===== config.mk =====
export PLATFORM = ihp-sg13g2
export DESIGN_NAME = lcd_msg_sequencer
export DESIGN_NICKNAME = d
export VERILOG_FILES = /design/src/rtl/lcd_msg_sequencer.sv
export SDC_FILE = /design/constraint.sdc
export NUM_CORES = 1
export LEC_CHECK = 0
export ABC_AREA = 1
export ABC_CLOCK_PERIOD_IN_PS = 3400
export BUFFER_PORTS_ARGS = -buffer_cell sg13g2_buf_2
export CORE_MARGIN = 20
export CORE_UTILIZATION = 65
export CTS_BUF_LIST = sg13g2_buf_8
export DETAILED_ROUTE_END_ITERATION = 7
export MAX_ROUTING_LAYER = Metal4
export PLACE_DENSITY = 0.93
export SYNTH_ARGS = -nofsm -noshare
export SYNTH_HDL_FRONTEND = slang
export SYNTH_SLANG_ARGS = --single-unit

===== constraint.sdc =====
create_clock -name clk -period 3.4 [get_ports clk]
set_clock_uncertainty 0.2 [all_clocks]
set_input_delay 0.17 -clock clk [delete_from_list [all_inputs] [get_ports clk]]
set_output_delay 0.17 -clock clk [all_outputs]
set_load 0.01 [all_outputs]

===== src/rtl/lcd_msg_sequencer.sv =====
// lcd_msg_sequencer: turns coffee-controller status into LCD display messages.
// Active errors rotate on a dwell timer; a message (id + 16-cell progress bar)
// is offered over valid/ready only when the displayed content changes.
module lcd_msg_sequencer #(
    parameter int unsigned CLK_HZ      = 50_000_000,
    parameter int unsigned SPEEDUP_DIV = 1,
    parameter int unsigned DWELL_MS    = 1500
) (
    input  logic        clk,
    input  logic        rst,
    input  logic [15:0] err_mask,
    input  logic [1:0]  sys_state,
    input  logic [2:0]  brew_phase,
    input  logic [4:0]  brew_progress16,
    input  logic        msg_ready,
    output logic        msg_valid,
    output logic [4:0]  msg_id,
    output logic [15:0] msg_bar
);

    // Dwell length in clock ticks; clamped to 1 so the rotator always advances.
    localparam longint unsigned TICKS_RAW =
        (longint'(CLK_HZ) / longint'(SPEEDUP_DIV) / 64'd1000) * longint'(DWELL_MS);
    localparam logic [31:0] DWELL_TICKS = (TICKS_RAW == 64'd0) ? 32'd1 : 32'(TICKS_RAW);

    typedef struct packed {
        logic [4:0]  id;
        logic [15:0] bar;
    } msg_t;

    typedef enum logic {
        ST_IDLE,
        ST_PEND
    } state_t;

    // Lowest set bit of the mask (0 when the mask is empty).
    function automatic logic [3:0] lowest_set(input logic [15:0] m);
        logic [3:0] r;
        r = 4'd0;
        for (int i = 15; i >= 0; i--) begin
            if (m[i]) r = 4'(i);
        end
        return r;
    endfunction

    // Next set bit strictly above cur, wrapping to the lowest set bit.
    function automatic logic [3:0] next_set(input logic [15:0] m, input logic [3:0] cur);
        logic [3:0] r;
        logic       found;
        r     = lowest_set(m);
        found = 1'b0;
        for (int i = 0; i < 16; i++) begin
            if (!found && (i > int'(cur)) && m[i]) begin
                r     = 4'(i);
                found = 1'b1;
            end
        end
        return r;
    endfunction

    // Error rotator state
    logic        err_active_q, err_active_d;
    logic [3:0]  err_idx_q,    err_idx_d;
    logic [31:0] dwell_cnt_q,  dwell_cnt_d;

    // Output / handshake state
    state_t      state_q,      state_d;
    msg_t        out_q,        out_d;
    msg_t        last_sent_q,  last_sent_d;
    logic        sent_once_q,  sent_once_d;

    msg_t        desired;
    logic [4:0]  prog_sat;

    // Rotator next-state: entry, forced advance on a cleared bit, or dwell expiry.
    always_comb begin
        // NOTE: every output of a combinational block gets a default first so no latch is inferred.
        err_active_d = err_active_q;
        err_idx_d    = err_idx_q;
        dwell_cnt_d  = dwell_cnt_q + 32'd1;
        if (err_mask == 16'h0000) begin
            err_active_d = 1'b0;
            dwell_cnt_d  = 32'd0;
        end else if (!err_active_q) begin
            err_active_d = 1'b1;
            err_idx_d    = lowest_set(err_mask);
            dwell_cnt_d  = 32'd0;
        end else if (!err_mask[err_idx_q] || (dwell_cnt_q == DWELL_TICKS - 32'd1)) begin
            err_idx_d    = next_set(err_mask, err_idx_q);
            dwell_cnt_d  = 32'd0;
        end
    end

    // Desired message from the registered error view and the live status inputs.
    always_comb begin
        prog_sat    = (brew_progress16 > 5'd16) ? 5'd16 : brew_progress16;
        desired.id  = 5'd0;
        desired.bar = 16'h0000;
        if (err_active_q) begin
            desired.id = {1'b1, err_idx_q};
        end else if (sys_state == 2'd1) begin
            desired.id = 5'd1;
        end else if (sys_state == 2'd2) begin
            desired.id = (brew_phase > 3'd4) ? 5'd7 : ({2'b00, brew_phase} + 5'd2);
            for (int i = 0; i < 16; i++) begin
                desired.bar[i] = (5'(i) < prog_sat);
            end
        end
    end

    // Handshake FSM: load when idle and content differs, hold while stalled.
    always_comb begin
        state_d     = state_q;
        out_d       = out_q;
        last_sent_d = last_sent_q;
        sent_once_d = sent_once_q;
        case (state_q)
            ST_IDLE: begin
                if (!sent_once_q || (desired != last_sent_q)) begin
                    out_d   = desired;
                    state_d = ST_PEND;
                end
            end
            ST_PEND: begin
                if (msg_ready) begin
                    last_sent_d = out_q;
                    sent_once_d = 1'b1;
                    state_d     = ST_IDLE;
                end
            end
            default: state_d = ST_IDLE;
        endcase
    end

    // State registers with synchronous active-high reset.
    always_ff @(posedge clk) begin
        // NOTE: sequential state uses non-blocking assignments so every flop samples pre-edge values.
        if (rst) begin
            err_active_q <= 1'b0;
            err_idx_q    <= 4'd0;
            dwell_cnt_q  <= 32'd0;
            state_q      <= ST_IDLE;
            out_q        <= '0;
            last_sent_q  <= '0;
            sent_once_q  <= 1'b0;
        end else begin
            err_active_q <= err_active_d;
            err_idx_q    <= err_idx_d;
            dwell_cnt_q  <= dwell_cnt_d;
            state_q      <= state_d;
            out_q        <= out_d;
            last_sent_q  <= last_sent_d;
            sent_once_q  <= sent_once_d;
        end
    end

    assign msg_valid = (state_q == ST_PEND);
    assign msg_id    = out_q.id;
    assign msg_bar   = out_q.bar;

endmodule


==> impl_metrics.json, run 1 <==
{
  "grt_max_degree": 17,
  "drc": 0,
  "outcome": "complete, but fails checks",
  "vdd_drop_max_v": 0.00243,
  "finish.instance_area_um2": 10200,
  "powerDensity_nw_per_um2": 222,
  "tap_cells": 0,
  "clkLatencyLatePin_ns": 0.23,
  "synth_seq_cells": 81,
  "critPathKind": "flip-flop to flip-flop",
  "drt_pre_antenna_iters": 5,
  "synthFlopType": "dfrbpq_1",
  "min_path_type": "input pin to flip-flop",
  "overflow": 0,
  "syn_avg_cell_area_um2": 13.7,
  "metal2_length_um": 9730,
  "final-max-slew-violation-count": 0,
  "fmax_mhz": 342,
  "fillerInstances": 526,
  "finalPower_mw": 2.27,
  "nets": 819,
  "dpl.cell_count": 769,
  "row_count": 29,
  "setup_tns_ns": 0,
  "clk_path_buf_depth": 2,
  "setup.worst_path.start": "err_active_q$_SDFF_PP0_",
  "r2r_start": "err_active_q$_SDFF_PP0_",
  "cp.required_ns": 3.30,
  "place_ws_ns": 0.715,
  "start_util_pct": 69.0,
  "grt_pass1_wl_um": 29500,
  "synth_top_area_share_pct": 45.4,
  "wl_metal3_um": 7170,
  "power.leakage_nw": 212,
  "die_w_um": 156,
  "finalHoldViolations": 0,
  "min_period_ns": 2.93,
  "maxCapViolCount": 0,
  "path_buf_inv": 3,
  "path_clk_slew_ns": 0.03,
  "drv_fanout": 1,
  "switchingPower_mw": 0.463,
  "worstMarginPinSlew_ns": 0.375,
  "diodes": 0,
  "power_frac_comb_pct": 11.2,
  "drt_wl_total_um": 18300,
  "fin_crit_sh_pct": 86.0,
  "synth_cells": 637,
  "hpwl_um": 13800,
  "clock-sinks": 81,
  "wl_metal4_um": 1410,
  "failed_checks": "fanout limit",
  "cts_tree": "built",
  "critical_path.endpoint_type": "flip-flop",
  "grt_pass1_vias": 4683,
  "grt_setup_unrepaired": "false",
  "p_clk_share_pct": 28.8,
  "globalplace.congestion": 0.591,
  "final_cell_count_no_fill": 803,
  "cts_max_level": 4,
  "setup_violations": 0,
  "worstPathCellList": "inv_1 -> nand3_1 -> nor2_1 -> nand2_1 -> a21oi_1 -> xnor2_1 -> nand3_1 -> nor3_1 -> nand4_1 -> nand2_1 -> buf_1 -> buf_1 -> o21ai_1 -> a21oi_1",
  "numCtsBuffers": 17,
  "relSlewSlack_pct": 85.0,
  "synth_top_cell_by_area": "dfrbpq_1",
  "wire_per_inst_um": 22.8,
  "avgViaCountPerCell": 6.01,
  "arrival_ns": 2.82,
  "drt_iter0_drc": 407,
  "portBuffers": 50,
  "antenna_left": 0,
  "setup_slack_ns": 0.475,
  "placed_cell_area_um2": 9700,
  "dr_total_vias": 4826,
  "cts-root-buf": "buf_8",
  "netlist_area_um2": 8750,
  "start_kind": "flip-flop",
  "antenna_found_initial": 0,
  "ys_types": 33,
  "cpPeakStageDelay_ns": 0.30,
  "swShare_pct": 20.4,
  "track_usage_pct": 14.7,
  "intPower_mw": 1.81,
  "whs_ns": 0.0705,
  "synth.area.top_cells": "dfrbpq_1 (45%), a21oi_1 (7.4%), o21ai_1 (6.6%), inv_1 (5.9%), nand2_1 (5.6%)",
  "drive_gt1_share_pct": 13.1,
  "synth-seq-area-share_pct": 45.4,
  "pwr-share-seq_pct": 60.0,
  "min-delay-start": "brew_progress16[0]",
  "fp.coreArea_um2": 12700,
  "fp.dieH_um": 156,
  "final_util_pct": 80.6,
  "syn2layout_area_growth_pct": 16.8,
  "die_area_um2": 24300,
  "io_pins": 51,
  "cp_slowest_cell": "nor2_1",
  "crit_family": "simple AND/OR/NAND/NOR gates",
  "path_max_fanout": 8,
  "yosysWarnings": 1
}
==> sequential cells by signal (all words and copies together), names as in the netlist <==
name and count:
dwell_cnt_q 32, err_active_q 1, err_idx_q 4, last_sent_q 21, msg_bar 16, msg_id 5
msg_valid 1, sent_once_q 1
==> final timing paths <==
check	endpoint	slack (ns)	depth (start not counted)
worst min register to register	last_sent_q[6]$_SDFFE_PP0P_	0.10	2
worst max register to register	msg_id[1]$_SDFFE_PP0P_	0.47	14
worst min-delay path	msg_bar[0]$_SDFFE_PP0P_	0.07	3
worst max-delay path	msg_id[1]$_SDFFE_PP0P_	0.47	14
==> layer usage <==
metal | vias up | part of all wire [%] | track usage (%)
Metal5 | - | 0 | -
Metal4 | 0 | 7.7 | 0.798
Metal3 | 271 | 39 | 14.2
Metal2 | 2176 | 53 | 29.2
Metal1 | 2379 | - | -
==> kinds of logic after synthesis <==
logic type	count (synthesis)	synth area share (%)
compound gates	141	14.9
xor+xnor	18	2.99
flops	81	45.4
buf+inv	125	9.81
simple gates	271	26.9
other cells	1	0.0830
==> power by group through the flow <==
stage	Combinational, mW	Clock (mW)	Sequential (mW)
global route	0.283	0.707	1.36
floorplan	0.178	0	1.37
finish	0.254	0.653	1.36
detailed placement	0.242	0	1.37
CTS	0.248	0.663	1.36
global placement	0.232	0	1.37
==> final cells by class <==
class | count | area (um^2) | area share, %
flip-flops and latches | 81 | 3970 | 38.8
multi-input cells | 430 | 3910 | 38.3
repair buffers | 76 | 660 | 6.46
inverters | 103 | 606 | 5.93
tie cells | 81 | 588 | 5.75
clock buffers | 17 | 401 | 3.92
clock inverters | 15 | 81.6 | 0.799
==> layout by cell type, fill, tap and decap left out, types with 24 or more instances in the layout <==
| master | netlist | layout |
|---|---|---|
| tiehi | 1 | 81 |
| a21oi_1 | 71 | 71 |
| o21ai_1 | 64 | 64 |
| inv_1 | 94 | 109 |
| buf_2 | 2 | 50 |
| nand2_1 | 67 | 67 |
| nor2_1 | 65 | 65 |
| nand3_1 | 27 | 27 |
| nor3_1 | 43 | 43 |
| buf_1 | 14 | 24 |
| dfrbpq_1 | 81 | 81 |
==> tightest hold or removal path: stages <==
cell and delay (ns):
buf_2 0.07, a21oi_1 0.12, a21oi_1 0.07
==> timing repair <==
| action | 4_1_cts | 5_1_grt |
|---|---|---|
| endpoints found under the hold margin | 3 | 0 |
| gates resized for setup | 0 | 0 |
| hold buffers | 2 | 0 |
| setup buffers | 0 | 0 |
==> cell usage after synthesis (5+ instances only) <==
| cell | number |
|---|---|
| nor3_1 | 43 |
| inv_4 | 5 |
| nand3_1 | 27 |
| o21ai_1 | 64 |
| xnor2_1 | 14 |
| inv_1 | 94 |
| nor2_1 | 65 |
| nand3b_1 | 5 |
| nor2b_1 | 15 |
| buf_1 | 14 |
| nand2_1 | 67 |
| a21oi_1 | 71 |
| nor2_2 | 7 |
| dfrbpq_1 | 81 |
| nand4_1 | 9 |
| nor4_1 | 6 |
| nand2_2 | 16 |
| buf_8 | 5 |
(Power assumes the default switching activity.)
==> inputs of run 2 (changes only) <==
--- a/config.mk
+++ b/config.mk
@@ -8,7 +8,6 @@
 export ABC_AREA = 1
 export ABC_CLOCK_PERIOD_IN_PS = 3400
 export BUFFER_PORTS_ARGS = -buffer_cell sg13g2_buf_2
-export CORE_MARGIN = 20
 export CORE_UTILIZATION = 65
 export CTS_BUF_LIST = sg13g2_buf_8
 export DETAILED_ROUTE_END_ITERATION = 7
==> impl_metrics.json, run 2 (same netlist as run 1, synthesis figures left out) <==
{
  "clk_path_buf_depth": 2,
  "critical_path.endpoint_type": "flip-flop",
  "hpwl_um": 13100,
  "drt_pre_antenna_iters": 5,
  "cts_tree": "built",
  "path_buf_inv": 3,
  "outcome": "complete, but fails checks",
  "min_period_ns": 2.72,
  "failed_checks": "fanout limit",
  "fmax_mhz": 368,
  "fillerInstances": 563,
  "final_cell_mix": "inv_1 (109), dfrbpq_1 (81), tiehi (81)",
  "dpl.cell_count": 771,
  "nets": 820,
  "grt_max_degree": 17,
  "overflow": 0,
  "ctsResizeCount": 0,
  "start_util_pct": 66.7,
  "cts-root-buf": "buf_8",
  "wire_per_inst_um": 20.1,
  "multiInputGateArea_um2": 3910,
  "dr_total_vias": 4589,
  "fp.dieH_um": 151,
  "finalPower_mw": 2.25,
  "power.leakage_nw": 240,
  "grt_pass1_wl_um": 26700,
  "placed_cell_area_um2": 9720,
  "antenna_found_initial": 0,
  "largest_reg_flops": 32,
  "arrival_ns": 2.61,
  "cp_slowest_cell": "nor2_1",
  "top_register": "dwell_cnt_q",
  "fp.coreArea_um2": 13100,
  "setup_violations": 0,
  "portBuffers": 50,
  "io_pins": 51,
  "final-max-slew-violation-count": 0,
  "die_area_um2": 22800,
  "regArea_um2": 3970,
  "place_ws_ns": 0.834,
  "clkLatencyLatePin_ns": 0.23,
  "start_kind": "flip-flop",
  "path_max_fanout": 8,
  "final_common_cell": "inv_1",
  "antenna_left": 0,
  "clock-sinks": 81,
  "grt_setup_unrepaired": "false",
  "globalplace.congestion": 0.593,
  "finish.instance_area_um2": 10200,
  "maxCapViolCount": 0,
  "path_clk_slew_ns": 0.03,
  "relSlewSlack_pct": 85.4,
  "numCtsBuffers": 17,
  "finalHoldViolations": 0,
  "powerDensity_nw_per_um2": 220,
  "diodes": 0,
  "grt_pass1_vias": 4436,
  "setup_tns_ns": 0,
  "cpPeakStageDelay_ns": 0.31,
  "crit_family": "simple AND/OR/NAND/NOR gates",
  "avgViaCountPerCell": 5.71,
  "vdd_drop_max_v": 0.00525,
  "drv_fanout": 1,
  "drt_iter0_drc": 445,
  "tap_cells": 0,
  "cp.required_ns": 3.29,
  "die_w_um": 151,
  "drt_wl_total_um": 16200,
  "drive_gt1_share_pct": 13.1,
  "worstMarginPinSlew_ns": 0.365,
  "setup_slack_ns": 0.684,
  "syn2layout_area_growth_pct": 16.8,
  "fin_crit_sh_pct": 79.9,
  "drc": 0,
  "track_usage_pct": 14.0,
  "worstPathCellList": "inv_1 -> nand3_1 -> nor2_1 -> nand2_1 -> a21oi_1 -> xnor2_1 -> nand3_1 -> nor3_1 -> nand4_1 -> nand2_1 -> buf_1 -> buf_1 -> nor2b_1 -> nor3_1",
  "critPathKind": "flip-flop to flip-flop",
  "final_cell_count_no_fill": 804,
  "min_path_type": "input pin to flip-flop",
  "row_count": 30,
  "cts_max_level": 4
}
run 2: cell count changes in the layout (fill, tap and decap cells not counted):
cell           change
dlygate4sd3_1      -1
buf_1              +2
run 2: where the power goes:
group | internal [mW] | switching, mW | total [mW]
Clock | 0.377 | 0.259 | 0.636
Combinational | 0.0890 | 0.160 | 0.249
Sequential | 1.34 | 0.0210 | 1.36
run 2: routing by layer:
metal / global-route usage (%) / wire length (um) / vias up
Metal1: - / - / 2380
Metal2: 27.8 / 8990 / 2039
Metal3: 14.1 / 6330 / 170
Metal4: 0.183 / 863 / 0
Metal5: - / 0 / -
run 2: layout make-up:
class	count	area share [%]
Sequential cell	81	38.8
Multi-Input combinational cell	430	38.3
Timing Repair Buffer	77	6.45
Inverter	103	5.93
Tie cell	81	5.75
Clock buffer	17	3.93
Clock inverter	15	0.799
run 2: worst paths after layout:
| kind | from | end | slack [ns] | cells past startpoint |
|---|---|---|---|---|
| worst max-delay path | err_active_q$_SDFF_PP0_ | msg_bar[9]$_SDFFE_PP0P_ | 0.68 | 14 |
| worst min-delay path | msg_ready | last_sent_q[1]$_SDFFE_PP0P_ | 0.02 | 3 |
| worst max register to register | err_active_q$_SDFF_PP0_ | msg_bar[9]$_SDFFE_PP0P_ | 0.68 | 14 |
| worst min register to register | dwell_cnt_q[0]$_SDFF_PP0_ | dwell_cnt_q[0]$_SDFF_PP0_ | 0.08 | 1 |
run 2: through the flow:
step | hold slack [ns] | utilization [%]
after floorplan | 0.0590 | -
after global placement | 0.0684 | 74.1
after detailed placement | 0.0753 | 74.1
after CTS | 0.0122 | 77.9
after global routing | 0.0252 | 77.9
final | 0.0245 | 77.9
run 2: worst reg2reg max path, delay by kind of cell, from the launching register on:
family / cells / stage delay (ns)
compound gates: 1 / 0.15
xor+xnor: 1 / 0.12
buf+inv: 3 / 0.47
flops: 1 / 0.22
simple gates: 9 / 1.41
run 2: repair_timing:
item / 4_1_cts / 5_1_grt
hold endpoints to repair: 4 / 0
setup buffers: 0 / 0
hold buffers: 1 / 0
==> inputs of run 3 (changes only) <==
--- a/config.mk
+++ b/config.mk
@@ -6,13 +6,13 @@
 export NUM_CORES = 1
 export LEC_CHECK = 0
 export ABC_AREA = 1
-export ABC_CLOCK_PERIOD_IN_PS = 3400
+export ABC_CLOCK_PERIOD_IN_PS = 2750
 export BUFFER_PORTS_ARGS = -buffer_cell sg13g2_buf_2
-export CORE_UTILIZATION = 65
+export CORE_UTILIZATION = 61
 export CTS_BUF_LIST = sg13g2_buf_8
 export DETAILED_ROUTE_END_ITERATION = 7
 export MAX_ROUTING_LAYER = Metal4
-export PLACE_DENSITY = 0.93
+export PLACE_DENSITY = 0.88
 export SYNTH_ARGS = -nofsm -noshare
 export SYNTH_HDL_FRONTEND = slang
 export SYNTH_SLANG_ARGS = --single-unit
==> constraint.sdc (replaced) <==
create_clock -name clk -period 2.75 [get_ports clk]
set_clock_uncertainty 0.2 [all_clocks]
set_input_delay 0.1375 -clock clk [delete_from_list [all_inputs] [get_ports clk]]
set_output_delay 0.1375 -clock clk [all_outputs]
set_load 0.01 [all_outputs]
==> impl_metrics.json, run 3 (same netlist as run 1, synthesis figures left out) <==
{
  "failed_checks": "fanout limit",
  "outcome": "complete, but fails checks",
  "wl_metal3_um": 6430,
  "min_period_ns": 2.51,
  "row_count": 31,
  "die_area_um2": 23900,
  "finalPower_mw": 2.78,
  "start_kind": "flip-flop",
  "grt_max_degree": 17,
  "drt_wl_total_um": 16600,
  "relSlewSlack_pct": 86.0,
  "swShare_pct": 19.6,
  "start_util_pct": 62.7,
  "wl_metal4_um": 1140,
  "fmax_mhz": 399,
  "die_w_um": 155,
  "place_ws_ns": 0.231,
  "regArea_um2": 3970,
  "drt_iter0_drc": 320,
  "final_cell_count_no_fill": 810,
  "cts_tree": "built",
  "arrival_ns": 2.41,
  "rr_endpoint": "dwell_cnt_q[29]$_SDFF_PP0_",
  "worstSetupEndpoint": "dwell_cnt_q[29]$_SDFF_PP0_",
  "wire_per_inst_um": 20.4,
  "grt_pass1_wl_um": 26800,
  "powerDensity_nw_per_um2": 271,
  "min_path_type": "input pin to flip-flop",
  "nets": 826,
  "r2r_cells": 27,
  "globalplace.congestion": 0.542,
  "fillerInstances": 631,
  "critPathKind": "flip-flop to flip-flop",
  "path_clk_slew_ns": 0.03,
  "cts-root-buf": "buf_8",
  "vdd_drop_max_v": 0.00628,
  "dpl.cell_count": 769,
  "fp.coreArea_um2": 13900,
  "tap_cells": 0,
  "metal2_length_um": 9000,
  "power.leakage_nw": 288,
  "final-max-slew-violation-count": 0,
  "final_util_pct": 73.6,
  "dr_total_vias": 4723,
  "finalHoldViolations": 0,
  "cp.required_ns": 2.65,
  "fp.dieH_um": 155,
  "maxCapViolCount": 0,
  "path_max_fanout": 4,
  "placed_cell_area_um2": 9700,
  "track_usage_pct": 13.3,
  "top_register": "dwell_cnt_q",
  "setup_slack_ns": 0.244,
  "io_pins": 51,
  "final_cell_mix": "inv_1 (109), tiehi (81), dfrbpq_1 (80)",
  "intPower_mw": 2.24,
  "antenna_found_initial": 0,
  "antenna_left": 0,
  "pwr-share-seq_pct": 60.6,
  "r2r_slack_ns": 0.24,
  "clk_path_buf_depth": 2,
  "power_frac_comb_pct": 11.2,
  "grt_pass1_vias": 4435,
  "overflow": 0,
  "hpwl_um": 13100,
  "drc": 0,
  "syn2layout_area_growth_pct": 17.4,
  "clkLatencyLatePin_ns": 0.23,
  "largest_reg_flops": 32,
  "critical_path.endpoint_type": "flip-flop",
  "setup.worst_path.start": "dwell_cnt_q[0]$_SDFF_PP0_",
  "r2r_start": "dwell_cnt_q[0]$_SDFF_PP0_",
  "worstMarginPinSlew_ns": 0.352,
  "avgViaCountPerCell": 5.83,
  "final_common_cell": "inv_1",
  "drive_gt1_share_pct": 13.2,
  "clock-sinks": 81,
  "portBuffers": 50,
  "multiInputGateArea_um2": 3910,
  "numCtsBuffers": 17,
  "drt_pre_antenna_iters": 4,
  "diodes": 0,
  "setup_violations": 0,
  "finish.instance_area_um2": 10300,
  "maxUsedRoutingLayer": "Metal4",
  "drv_fanout": 1,
  "switchingPower_mw": 0.547,
  "cts_max_level": 4,
  "p_clk_share_pct": 28.3,
  "fin_crit_sh_pct": 91.1
}
==> run 3: changes by cell type in the layout (fill, tap and decap cells not counted), sizes merged <==
| cell | before | now |
|---|---|---|
| buf | 93 | 98 |
| dlygate4sd3 | 1 | 2 |
==> run 3: power by group through the flow <==
stage / clock network (mW) / logic (mW) / registers (mW)
after CTS: 0.799 / 0.300 / 1.68
final: 0.787 / 0.311 / 1.68
after global routing: 0.851 / 0.348 / 1.69
after global placement: 0 / 0.283 / 1.70
after floorplan: 0 / 0.220 / 1.69
after detailed placement: 0 / 0.294 / 1.70
==> run 3: worst min path at each step <==
stage	from	end	slack, ns	depth (start not counted)
after floorplan	rst	err_active_q$_SDFF_PP0_	0.06	2
after global placement	dwell_cnt_q[0]$_SDFF_PP0_	dwell_cnt_q[0]$_SDFF_PP0_	0.07	1
after detailed placement	dwell_cnt_q[0]$_SDFF_PP0_	dwell_cnt_q[0]$_SDFF_PP0_	0.08	1
after CTS	brew_progress16[0]	msg_bar[0]$_SDFFE_PP0P_	0.02	3
after global routing	brew_progress16[0]	msg_bar[0]$_SDFFE_PP0P_	0.03	3
final	brew_progress16[3]	msg_bar[11]$_SDFFE_PP0P_	0.04	3
==> run 3: worst max-delay path, cell delays in order (launching register included) <==
cell and delay [ns]:
dfrbpq_1 0.20, nand2_2 0.07, inv_4 0.03, nand2_2 0.05
inv_4 0.03, nand2_2 0.06, inv_4 0.03, nand2_2 0.05
inv_4 0.03, nand2_2 0.06, nor2b_2 0.09, nand2_2 0.08
nor3_2 0.14, nand2_2 0.08, nor2_2 0.08, nand2_2 0.08
inv_4 0.04, nand2_2 0.05, nor2_2 0.08, nand2_2 0.08
nor4_2 0.17, nand2_2 0.09, nor2_2 0.09, nand2_2 0.07
nor2_2 0.09, nand2_2 0.07, o21ai_1 0.10, a21oi_1 0.05
==> run 3: final cells by class <==
cell class | instances | share of cell area (%)
Inverter | 103 | 5.90
Clock buffer | 17 | 3.90
Timing Repair Buffer | 83 | 6.94
Tie cell | 81 | 5.72
Multi-Input combinational cell | 430 | 38.1
Clock inverter | 15 | 0.795
Sequential cell | 81 | 38.7
==> run 3: metrics by stage <==
step	hold WS, ns	setup TNS, ns
finish	0.0367	0
global route	0.0324	-0.00142
CTS	0.0187	0
detailed placement	0.0761	0
global placement	0.0704	0
floorplan	0.0575	0
==> run 3: repair_timing <==
action                                  CTS  global route
hold buffers                              2             0
endpoints found under the setup margin    0            11
gates resized for setup                   0             1
endpoints found under the hold margin     7             0
setup buffers                             0             7
==> run 3: metal layers <==
| layer | track usage (%) | vias to the layer above |
|---|---|---|
| Metal5 | - | - |
| Metal4 | 0.153 | 0 |
| Metal3 | 13.1 | 231 |
| Metal2 | 26.7 | 2098 |
| Metal1 | - | 2394 |
